## config.mk

```make
export PLATFORM = ihp-sg13g2
export DESIGN_NAME = dmem_access_ctrl
export DESIGN_NICKNAME = d
export VERILOG_FILES = /design/src/rtl/dmem_access_ctrl.sv
export SDC_FILE = /design/constraint.sdc
export NUM_CORES = 1
export LEC_CHECK = 0
export BUFFER_PORTS_ARGS = -buffer_cell sg13g2_buf_2
export CAP_MARGIN = 20
export CORE_UTILIZATION = 40
export DETAILED_ROUTE_END_ITERATION = 8
export PLACE_DENSITY_LB_ADDON = 0.25
export SYNTH_ARGS = -nofsm -noshare
export SYNTH_HDL_FRONTEND = slang
export SYNTH_SLANG_ARGS = --single-unit
```

## constraint.sdc

```tcl
create_clock -name clk -period 2.1 [get_ports clk]
set_input_delay 0.42 -clock clk [delete_from_list [all_inputs] [get_ports clk]]
set_output_delay 0.42 -clock clk [all_outputs]
set_load 0.01 [all_outputs]
```

## src/rtl/dmem_access_ctrl.sv

```systemverilog
// MEM-stage data-memory sequencer: CPU loads/stores and debug word accesses share one
// req/ack memory port, with lane steering, load extension, pipeline stall and timeout.
module dmem_access_ctrl #(
  parameter int DATA_WIDTH = 32,
  parameter int TIMEOUT    = 255,
  parameter int NB_TO      = 8
) (
  input  logic                  clk,
  input  logic                  i_rst_n,
  input  logic                  i_memRead,
  input  logic                  i_memWrite,
  input  logic [2:0]            i_func3,
  input  logic [DATA_WIDTH-1:0] i_alu,
  input  logic [DATA_WIDTH-1:0] i_data2,
  output logic                  o_stall,
  output logic [DATA_WIDTH-1:0] o_rdata,
  output logic                  o_rvalid,
  output logic                  o_err,
  input  logic                  i_dbg_req,
  input  logic                  i_dbg_we,
  input  logic [DATA_WIDTH-1:0] i_dbg_addr,
  input  logic [DATA_WIDTH-1:0] i_dbg_wdata,
  output logic                  o_dbg_gnt,
  output logic                  o_dbg_done,
  output logic [DATA_WIDTH-1:0] o_dbg_rdata,
  output logic                  o_mem_req,
  output logic                  o_mem_we,
  output logic [DATA_WIDTH-1:0] o_mem_addr,
  output logic [DATA_WIDTH-1:0] o_mem_wdata,
  output logic [3:0]            o_mem_be,
  input  logic                  i_mem_ack,
  input  logic [DATA_WIDTH-1:0] i_mem_rdata
);

  typedef enum logic [1:0] {
    IDLE     = 2'd0,
    CPU_ACC  = 2'd1,
    DBG_ACC  = 2'd2,
    CPU_DONE = 2'd3
  } state_t;

  state_t             state_q;
  logic [NB_TO-1:0]   timeoutCnt_q;
  logic [2:0]         func3_q;
  logic [1:0]         offset_q;
  logic               isLoad_q;

  logic                  cpuReq;
  logic                  funcLegal;
  logic                  misaligned;
  logic                  cpuLegal;
  logic                  timeoutHit;
  logic [3:0]            storeBe;
  logic [DATA_WIDTH-1:0] storeWdata;
  logic [DATA_WIDTH-1:0] shiftedRdata;
  logic [DATA_WIDTH-1:0] loadExt;

  assign cpuReq     = i_memRead | i_memWrite;
  assign timeoutHit = (timeoutCnt_q == NB_TO'(TIMEOUT - 1));
  assign o_stall    = i_rst_n & (((state_q == IDLE) & cpuReq) | (state_q == CPU_ACC));

  // Unsigned load variants only exist for loads, so they are illegal on the store path.
  always_comb begin
    funcLegal = 1'b0;
    case (i_func3)
      3'b000, 3'b001, 3'b010: funcLegal = 1'b1;
      3'b100, 3'b101:         funcLegal = i_memRead & ~i_memWrite;
      default:                funcLegal = 1'b0;
    endcase
    misaligned = ((i_func3[1:0] == 2'b01) & i_alu[0]) |
                 ((i_func3[1:0] == 2'b10) & (i_alu[1:0] != 2'b00));
    cpuLegal   = funcLegal & ~misaligned & ~(i_memRead & i_memWrite);
  end

  always_comb begin
    storeBe    = 4'b1111;
    storeWdata = i_data2;
    case (i_func3[1:0])
      2'b00: begin
        storeBe    = 4'b0001 << i_alu[1:0];
        storeWdata = {4{i_data2[7:0]}};
      end
      2'b01: begin
        storeBe    = 4'b0011 << i_alu[1:0];
        storeWdata = {2{i_data2[15:0]}};
      end
      default: begin
        storeBe    = 4'b1111;
        storeWdata = i_data2;
      end
    endcase
  end

  // Extension uses the func3/offset latched at issue, not the live pipeline inputs.
  always_comb begin
    shiftedRdata = i_mem_rdata >> {offset_q, 3'b000};
    loadExt      = shiftedRdata;
    case (func3_q)
      3'b000:  loadExt = {{24{shiftedRdata[7]}}, shiftedRdata[7:0]};
      3'b001:  loadExt = {{16{shiftedRdata[15]}}, shiftedRdata[15:0]};
      3'b100:  loadExt = {24'b0, shiftedRdata[7:0]};
      3'b101:  loadExt = {16'b0, shiftedRdata[15:0]};
      default: loadExt = shiftedRdata;
    endcase
  end

  always_ff @(posedge clk or negedge i_rst_n) begin
    if (!i_rst_n) begin
      state_q      <= IDLE;
      timeoutCnt_q <= '0;
      func3_q      <= '0;
      offset_q     <= '0;
      isLoad_q     <= 1'b0;
      o_rdata      <= '0;
      o_rvalid     <= 1'b0;
      o_err        <= 1'b0;
      o_dbg_gnt    <= 1'b0;
      o_dbg_done   <= 1'b0;
      o_dbg_rdata  <= '0;
      o_mem_req    <= 1'b0;
      o_mem_we     <= 1'b0;
      o_mem_addr   <= '0;
      o_mem_wdata  <= '0;
      o_mem_be     <= '0;
    end else begin
      o_rvalid   <= 1'b0;
      o_err      <= 1'b0;
      o_dbg_gnt  <= 1'b0;
      o_dbg_done <= 1'b0;
      case (state_q)
        IDLE: begin
          if (cpuReq) begin
            func3_q  <= i_func3;
            offset_q <= i_alu[1:0];
            isLoad_q <= i_memRead;
            if (cpuLegal) begin
              state_q      <= CPU_ACC;
              timeoutCnt_q <= '0;
              o_mem_req    <= 1'b1;
              o_mem_we     <= i_memWrite;
              o_mem_addr   <= {i_alu[DATA_WIDTH-1:2], 2'b00};
              o_mem_wdata  <= i_memWrite ? storeWdata : '0;
              o_mem_be     <= i_memWrite ? storeBe : 4'b0000;
            end else begin
              state_q  <= CPU_DONE;
              o_rvalid <= 1'b1;
              o_err    <= 1'b1;
              o_rdata  <= '0;
            end
          end else if (i_dbg_req) begin
            state_q      <= DBG_ACC;
            timeoutCnt_q <= '0;
            o_dbg_gnt    <= 1'b1;
            o_mem_req    <= 1'b1;
            o_mem_we     <= i_dbg_we;
            o_mem_addr   <= {i_dbg_addr[DATA_WIDTH-1:2], 2'b00};
            o_mem_wdata  <= i_dbg_wdata;
            o_mem_be     <= i_dbg_we ? 4'b1111 : 4'b0000;
          end
        end
        CPU_ACC: begin
          if (i_mem_ack || timeoutHit) begin
            state_q      <= CPU_DONE;
            timeoutCnt_q <= '0;
            o_mem_req    <= 1'b0;
            o_mem_we     <= 1'b0;
            o_mem_be     <= 4'b0000;
            o_rvalid     <= 1'b1;
            o_err        <= ~i_mem_ack;
            o_rdata      <= (i_mem_ack && isLoad_q) ? loadExt : '0;
          end else begin
            timeoutCnt_q <= timeoutCnt_q + 1'b1;
          end
        end
        DBG_ACC: begin
          if (i_mem_ack || timeoutHit) begin
            state_q      <= IDLE;
            timeoutCnt_q <= '0;
            o_mem_req    <= 1'b0;
            o_mem_we     <= 1'b0;
            o_mem_be     <= 4'b0000;
            o_dbg_done   <= 1'b1;
            o_dbg_rdata  <= (i_mem_ack && !o_mem_we) ? i_mem_rdata : '0;
          end else begin
            timeoutCnt_q <= timeoutCnt_q + 1'b1;
          end
        end
        CPU_DONE: begin
          // One bubble so the still-present EX/MEM instruction is not re-issued.
          state_q <= IDLE;
        end
        default: state_q <= IDLE;
      endcase
    end
  end

endmodule

```

==> impl_metrics.ini, run 1 <==
[detailed_routing]
via_per_inst = 5.927
metal4WireLength_mm = 1.052
drtIter0Drc = 460
vias = 7320
postRouteAntennaNets = 0
drt_wl_total_mm = 38.25
drt-metal2-wl_mm = 20.01
first_pass_iters = 4
drc_errors = 0
wl_per_cell_um = 30.97
route.metal3.wl_mm = 17.19

[sta]
fin_tns_setup_ns = 0
fin_crit_ns = 1.582
tightest_slew_ns = 0.3912
slew_viol_final = 0
drv_fanout = 1
min_period_over_period = 0.7532
skew_ns = 0.004852
rsz0062_at_grt = false
slew_headroom = 0.8440
max_freq_mhz = 632.2
hold_viol = 0
finalSetupViolCount = 0

[cells_and_area]
nets = 1399
antenna_cells = 0
finalNonFillerCells = 1235
drive_above_1_share = 0.3036
fin_util = 0.5260
area_delta_synth_final_pct = 29.86

[worst_setup_path]
startpoint_type = flip-flop
worstPathArrival_ns = 1.16
cpPeakStageDelay_ns = 0.24
critPathCaptureType = primary output
critPathMaxFanout = 7
worstSetupPathType = reg -> out
crit_chain = buf_1, inv_1, a21oi_1, and2_1, buf_2
ff2ff_path_depth = 6
slowest_stage = dfrbpq_1
critPathRequiredTime_ns = 1.68

[global_route]
grt_first_pass_wirelength_mm = 55.96
grt_util_all_layers = 0.09669
antenna_found_initial = 0
grt_pass1_vias = 7667
grt_max_degree = 17
overflow = 0

[clocking]
cts_root_buffer = buf_8
worstSkewPairLatency_ns = 0.37
cts_buffer_depth = 3
cts_max_level = 5
clk_pin_slew_ns = 0.03
cts_made_buffers = 49
cts_tree = done
cts_setup_buffers = 0
cts_resized = 0
cts_sinks = 152
postCtsHoldBufs = 0

[synth]
synth-seq-cells = 152
netlist_instances = 821
yosysSeqAreaShare = 0.5104
syn_area_um2 = 14590
synth_ff_type = dfrbpq_1
ys_warn_count = 1
netlist-cell-type-count = 36
ys_top_cells_by_area = dfrbpq_1 (51%), mux2_1 (13%), o21ai_1 (7.9%)
yosys.area.top_type = dfrbpq_1
synth_commonest_cells = dfrbpq_1 (152), nand2_1 (127), o21ai_1 (127), mux2_1 (101), a22oi_1 (40)
synth_area_per_cell_um2 = 17.77
synth_top_area_share = 0.5104
yosysMostFrequentCell = dfrbpq_1

[floorplanning]
die_x_um = 226.0
tap_cells = 0
die-area_um2 = 51070
die_y_um = 226.0
fp-row-count = 50
boundaryPins = 309
core-area_um2 = 36020
start_util = 0.4051

[outcome]
violations = max-fanout violations
status = complete, but fails checks

[power]
powerDensity_nw_per_um2 = 677.4
power.leakage_nw = 1195
ir_drop_v = 0.01192

[place]
numPortBuffers = 304
dp_cells = 1178
place.gp.congestion = 0.6008
post-dp-hpwl_mm = 31.69

[min_path]
hold_path_depth = 2
hold_class = in -> reg

[job]
cap_violations = 0
==> path summary, 6_finish.rpt <==
check	slack [ns]	start	end
min in group asynchronous	0.31	i_rst_n	o_err
max reg2reg	0.66	state_q[1]	o_mem_addr[18]
max in group asynchronous	1.15	i_rst_n	o_mem_addr[10]
min reg2reg	0.28	o_mem_wdata[12]	o_mem_wdata[12]
min	0.23	i_dbg_req	o_dbg_gnt
max	0.52	state_q[0]	o_stall
==> through the flow <==
step	cell area (µm²)	hold WS, ns	power [mW]	setup slack [ns]
after floorplan	14600	0.2761	8.080	0.5720
after global placement	17400	0.2716	9.584	0.1792
after detailed placement	17400	0.2761	9.637	0.1613
after CTS	18950	0.2148	12.92	0.4871
after global routing	18950	0.2171	13.45	0.4045
final	18950	0.2319	12.83	0.5183
==> final cells by class <==
| type | instances | area (µm²) |
|---|---|---|
| sequential | 152 | 7446 |
| timing repair buffer | 429 | 3723 |
| tie | 2 | 14.52 |
| multi-input combinational | 556 | 6000 |
| fill | 2070 | 17070 |
| clock buffer | 49 | 1504 |
| inverter | 39 | 214.1 |
| clock inverter | 8 | 43.55 |
==> state kept, by name (all words and copies together), names as in the netlist, 2 cells and up <==
register / flops
state_q: 2
func3_q: 3
o_mem_wdata: 32
o_rdata: 32
o_dbg_rdata: 32
o_mem_addr: 30
offset_q: 2
o_mem_be: 4
timeoutCnt_q: 8
==> cells in the final DEF, fill, tap and decap left out, types with 7 or more instances in the layout <==
cell / instances
a21oi_1: 33
a221oi_1: 12
a22oi_1: 40
and2_1: 8
buf_1: 110
buf_16: 16
buf_2: 315
buf_8: 34
dfrbpq_1: 152
inv_1: 46
mux2_1: 101
nand2_1: 127
nand2b_1: 11
nand3_1: 23
nand4_1: 9
nor2_1: 17
nor2b_1: 16
o21ai_1: 127
or2_1: 7
==> layer usage <==
metal | track usage | up-vias | part of all wire
Metal1 | - | 3800 | -
Metal2 | 0.2375 | 3375 | 0.52
Metal3 | 0.1561 | 145 | 0.45
Metal4 | 0.001544 | 0 | 0.028
Metal5 | 0 | - | 0
==> report_power, final <==
part | internal (mW) | total, mW | switching, mW
Combinational | 1.58 | 3.42 | 1.84
Clock | 2.27 | 3.25 | 0.985
Sequential | 5.69 | 6.16 | 0.465
==> cell families after synthesis <==
family | synth area share
muxes | 0.1308
DFF | 0.5104
buffers and inverters | 0.07786
AOI/OAI and AO/OA | 0.1457
other | 0.0004975
and+or+nand+nor | 0.1347
==> critical path, delay by kind of cell, from the launching register on <==
kind            cells  cell delay, ns
compound gates      1            0.10
buf+inv             3            0.35
flops               1            0.24
simple gates        1            0.11
No activity file was read; power rests on OpenSTA's default activity.
==> inputs of run 2 (changes only) <==
--- a/config.mk
+++ b/config.mk
@@ -5,6 +5,7 @@
 export SDC_FILE = /design/constraint.sdc
 export NUM_CORES = 1
 export LEC_CHECK = 0
+export ABC_AREA = 1
 export BUFFER_PORTS_ARGS = -buffer_cell sg13g2_buf_2
 export CAP_MARGIN = 20
 export CORE_UTILIZATION = 40
==> constraint.sdc (replaced) <==
create_clock -name clk -period 1.4 [get_ports clk]
set_input_delay 0.28 -clock clk [delete_from_list [all_inputs] [get_ports clk]]
set_output_delay 0.28 -clock clk [all_outputs]
set_load 0.01 [all_outputs]
==> run 2 against run 1 <==
Compared with the run above: sequential share of layout area decreased by 1.4 points; first-iteration DRC count shrank 2.4%; combinational power is 65% higher; clock skew grew 0.00059 ns; die area is 0.47% lower; sequential cell count did not move; critical path depth rose by 2; largest power group unchanged; global-route usage is 0.34 points higher; worst hold slack worse by 0.15 ns; the run still ends with max-fanout violations unresolved; highest routed layer unchanged; register-to-register slack got worse by 0.56 ns; clock power rose by 51%.
==> impl_metrics.ini, run 2 <==
[global_route]
grt_max_degree = 17
top_usage_layer = Metal2
use_metal2 = 0.2377
grt_util_metal3 = 0.1685
grt_pass1_vias = 8250
antenna_found_initial = 0
grt_util_all_layers = 0.1000
use_metal4 = 0.0007754
overflow = 0
grt_first_pass_wirelength_mm = 57.91

[sta]
tightest_slew_ns = 0.2741
fin_crit_ns = 1.295
finalSetupViolCount = 0
max_freq_mhz = 772.2
slew_viol_final = 0
drv_fanout = 1
skew_ns = 0.005445
slew_headroom = 0.8907
rsz0062_at_grt = false
min_period_over_period = 0.9250
worst_hold_slack_ns = 0.08574
hold_viol = 0

[clocking]
cts_buffer_depth = 3
worstSkewPairLatency_ns = 0.37
cts_root_buffer = buf_8
cts_made_buffers = 49
clk_pin_slew_ns = 0.02
postCtsHoldBufs = 0
cts_sinks = 152
cts_max_level = 5
cts_tree = done

[power]
power.leakage_nw = 1152
ir_drop_v = 0.02753
powerDensity_nw_per_um2 = 989.0

[synth]
ys_warn_count = 1
yosysSeqAreaShare = 0.5133
synth_commonest_cells = nand2_1 (215), o21ai_1 (190), dfrbpq_1 (152), inv_1 (98), nand3_1 (85)
yosys.area.top_type = dfrbpq_1
synth-seq-cells = 152
syn_area_um2 = 14510
netlist-cell-type-count = 24
netlist_instances = 977
yosysMostFrequentCell = nand2_1
ys_top_cells_by_area = dfrbpq_1 (51%), o21ai_1 (12%), nand2_1 (11%)
synth_area_per_cell_um2 = 14.85
synth_top_area_share = 0.5133
synth_ff_type = dfrbpq_1

[cells_and_area]
layout_common_cells = buf_2 (326), nand2_1 (215), o21ai_1 (190)
drive_above_1_share = 0.2985
antenna_cells = 0
top_regs = o_dbg_rdata: 32 flops, o_mem_wdata: 32 flops, o_rdata: 32 flops
area_delta_synth_final_pct = 35.25
finalNonFillerCells = 1424
nets = 1588
final_common_cell = buf_2

[detailed_routing]
drtIter0Drc = 449
first_pass_iters = 5
drt_wl_total_mm = 38.96
drt-metal2-wl_mm = 19.72
drc_errors = 0
vias = 7937
route.metal3.wl_mm = 18.25
metal4WireLength_um = 987
via_per_inst = 5.574
postRouteAntennaNets = 0
wl_per_cell_um = 27.36

[floorplanning]
boundaryPins = 309
tap_cells = 0
start_util = 0.4038
die-area_um2 = 50830
fp-row-count = 50
die_x_um = 225.4
die_y_um = 225.4
core-area_um2 = 35930

[worst_setup_path]
startpoint_type = flip-flop
critPathRequiredTime_ns = 1.12
critPathCaptureType = primary output
worstSetupPathType = reg -> out
crit_top_cell = nor2_2
slowest_stage = dfrbpq_1
critPathMaxFanout = 4
cpPeakStageDelay_ns = 0.21
worstPathArrival_ns = 1.02
crit_chain = nor2_2, inv_2, nor2_2, inv_1, nand2_1, and2_1, buf_2

[min_path]
hold_class = in -> reg

[place]
numPortBuffers = 304
place.gp.congestion = 0.6045
dp_cells = 1365
post-dp-hpwl_mm = 32.42

[job]
cap_violations = 0

[outcome]
violations = max-fanout violations
status = complete, but fails checks
## run 2: power breakdown
group / switching, mW / total [mW] / internal [mW]
combinational: 3.21 / 5.64 / 2.42
sequential: 0.586 / 8.87 / 8.28
clock: 1.50 / 4.90 / 3.40
total: 5.30 / 19.4 / 14.1
## run 2: worst paths after layout
path / cells past startpoint / from / endpoint / slack (ns)
max: 7 / state_q[1] / o_stall / 0.10
min: 2 / i_mem_ack / o_err / 0.09
max reg2reg: 9 / offset_q[0] / o_rdata[27] / 0.10
min reg2reg: 2 / o_mem_req / o_mem_req / 0.28
max in group asynchronous: 3 / i_rst_n / o_mem_wdata[17] / 0.76
min in group asynchronous: 2 / i_rst_n / o_dbg_rdata[18] / 0.31
## run 2: routing by layer
layer   up-vias  share of wire
Metal2     3575           0.51
Metal3      143           0.47
Metal5        -              0
Metal1     4219              -
Metal4        0          0.025
## run 2: layout make-up
class                      instances  area, µm²
fill                            2055      16300
sequential                       152       7446
multi-input combinational        653       5714
timing repair buffer             458       4335
clock buffer                      49       1504
inverter                         102      566.1
clock inverter                     8      43.55
tie                                2      14.52
## run 2: cell families after synthesis
kind of cell | after synthesis | share of synthesized area
simple gates | 382 | 0.2119
compound gates | 255 | 0.1634
buf+inv | 171 | 0.09268
flops | 152 | 0.5133
mux | 9 | 0.01126
xor+xnor | 7 | 0.007004
other cells | 1 | 0.0005003
## run 2: per-stage QoR
stage	instance area, µm²	util	TNS, ns	power (mW)	setup WS (ns)
floorplan	14520	-	0	12.00	0.2294
global placement	18040	0.5020	0	14.41	0.02640
detailed placement	18040	0.5022	-0.5214	14.53	-0.08515
CTS	19600	0.5455	0	19.46	0.001851
global route	19620	0.5462	0	20.39	0.001040
finish	19620	0.5462	0	19.41	0.1050
## run 2: critical path, delay by kind of cell (launching register included)
kind                   cells  cell delay [ns]
AND/OR/NAND/NOR            4             0.27
flip-flops                 1             0.21
buffers and inverters      3             0.17
## run 2: repair_timing
item / in CTS / in global routing
resized for setup: 0 / 9
endpoints found under the setup margin: 1 / 25
pin swaps: 0 / 1
setup buffers: 1 / 1
==> inputs of run 3 (changes only) <==
--- a/config.mk
+++ b/config.mk
@@ -9,6 +9,7 @@
 export BUFFER_PORTS_ARGS = -buffer_cell sg13g2_buf_2
 export CAP_MARGIN = 20
 export CORE_UTILIZATION = 40
+export CTS_BUF_LIST = sg13g2_buf_4
 export DETAILED_ROUTE_END_ITERATION = 8
 export PLACE_DENSITY_LB_ADDON = 0.25
 export SYNTH_ARGS = -nofsm -noshare
==> run 3 against run 2 <==
Compared with the run above: the run still ends with max-fanout violations unresolved; die area unchanged; clock skew increased by 0.0046 ns; cell count hardly changed; wire length is 0.26% lower; non-clock buffer count grew 1; clock power decreased by 51%; largest cell class unchanged; largest power group unchanged.
==> impl_metrics.ini, run 3 (synthesized netlist as in run 2, its figures left out) <==
[worst_setup_path]
worstSetupPathType = reg -> out
worstPathArrival_ns = 1.02
crit_cells = 7
cpPeakStageDelay_ns = 0.21
slowest_stage = dfrbpq_2
critPathCaptureType = primary output
path_buf_inv = 3
crit_family = simple AND/OR/NAND/NOR gates
crit_chain = nor2_2, inv_2, nor2_2, inv_2, nand2_2, and2_1, buf_2
critPathMaxFanout = 4
ff2ff_path_depth = 9
critPathRequiredTime_ns = 1.12
startpoint_type = flip-flop

[sta]
finalSetupViolCount = 0
drv_fanout = 1
worst_hold_slack_ns = 0.05820
fin_tns_setup_ns = 0
final.setup.worst_slack_ns = 0.09677
fin_crit_ns = 1.303
skew_ns = 0.01009
min_period_over_period = 0.9309
rsz0062_at_grt = true
tightest_slew_ns = 0.2767
slew_headroom = 0.8897
slew_viol_final = 0
max_freq_mhz = 767.3
hold_viol = 0

[detailed_routing]
postRouteAntennaNets = 0
first_pass_iters = 5
drc_errors = 0
drtIter0Drc = 398
via_per_inst = 5.622
wl_per_cell_um = 27.27
drt_wl_total_mm = 38.86
vias = 8012

[place]
dp_cells = 1365
numPortBuffers = 304
dpl_cell_area_um2 = 18040
post-dp-hpwl_mm = 32.42
place_ws_ns = -0.08515
place.gp.congestion = 0.6045

[clocking]
cts_sinks = 152
cts_tree = done
cts_made_buffers = 49
postCtsHoldBufs = 0
clk_pin_slew_ns = 0.04
cts_buffer_depth = 3
cts_max_level = 5
worstSkewPairLatency_ns = 0.40
cts_root_buffer = buf_4

[global_route]
antenna_found_initial = 0
grt_max_degree = 17
grt_first_pass_wirelength_mm = 57.57
grt_util_all_layers = 0.09968
overflow = 0
grt_pass1_vias = 8244

[cells_and_area]
drive_above_1_share = 0.3011
layout_common_cells = buf_2 (326), nand2_1 (214), o21ai_1 (190)
antenna_cells = 0
nets = 1589
area_delta_synth_final_pct = 29.90
fin_util = 0.5246
top_regs = o_dbg_rdata: 32 flops, o_mem_wdata: 32 flops, o_rdata: 32 flops
final_area_um2 = 18850
fillers = 2126
finalNonFillerCells = 1425
final_common_cell = buf_2

[outcome]
violations = max-fanout violations
status = complete, but fails checks

[power]
power_frac_seq = 0.524
p_total_mw = 16.90
powerDensity_nw_per_um2 = 897.0
switching_share = 0.2907
power.leakage_nw = 1170
comb_power_share = 0.334
clkPwrFrac = 0.142
switchingPower_mw = 4.913
ir_drop_v = 0.03072
power.internal_mw = 11.99

[floorplanning]
die-area_um2 = 50830
start_util = 0.4038
die_y_um = 225.4
die_x_um = 225.4
tap_cells = 0
fp-row-count = 50
boundaryPins = 309
core-area_um2 = 35930

[min_path]
hold_class = in -> reg
hold_path_depth = 2

[job]
cap_violations = 0
-- run 3: power by group through the flow --
stage | registers (mW) | clock network, mW | logic, mW
2_1_floorplan | 9.10 | 0 | 2.90
3_3_place_gp | 8.90 | 0 | 5.52
3_5_place_dp | 8.92 | 0 | 5.61
4_1_cts | 8.86 | 2.43 | 5.64
5_1_grt | 8.98 | 2.63 | 6.24
6_report | 8.86 | 2.41 | 5.64
-- run 3: worst reg2reg max path: cells and delay by family, from the launching register on --
kind | cells | stage delay, ns
and+or+nand+nor | 3 | 0.26
AOI/OAI and AO/OA | 3 | 0.21
buffers and inverters | 3 | 0.45
DFF | 1 | 0.23
-- run 3: path summary, 6_finish.rpt --
kind / to / slack (ns) / startpoint
max in group asynchronous: o_mem_wdata[17] / 0.80 / i_rst_n
worst min register to register: o_mem_req / 0.29 / o_mem_req
worst max-delay path: o_stall / 0.1 / state_q[1]
min in group asynchronous: o_dbg_rdata[18] / 0.28 / i_rst_n
worst min-delay path: o_err / 0.06 / i_mem_ack
worst max register to register: o_rdata[28] / 0.12 / offset_q[0]
-- run 3: area by class of cell --
cell class                 instances  area (µm²)  area share
clock buffer                      49       711.2     0.03774
clock inverter                     8       43.55    0.002311
multi-input combinational        653        5717      0.3034
timing repair buffer             459        4342      0.2304
inverter                         102       567.9     0.03013
sequential                       152        7450      0.3953
tie                                2       14.52   0.0007702
-- run 3: routing by layer --
metal / up-vias / wire [µm] / global-route usage
Metal3: 151 / 18320 / 0.1671
Metal4: 0 / 1186 / 0.001895
Metal5: - / 0 / 0
Metal2: 3640 / 19350 / 0.2367
Metal1: 4221 / - / -
-- run 3: what timing repair did --
item,CTS,global route
pin swaps,0,2
endpoints found under the setup margin,1,31
gates resized for setup,2,11
endpoints found under the hold margin,0,0
setup buffers,1,2
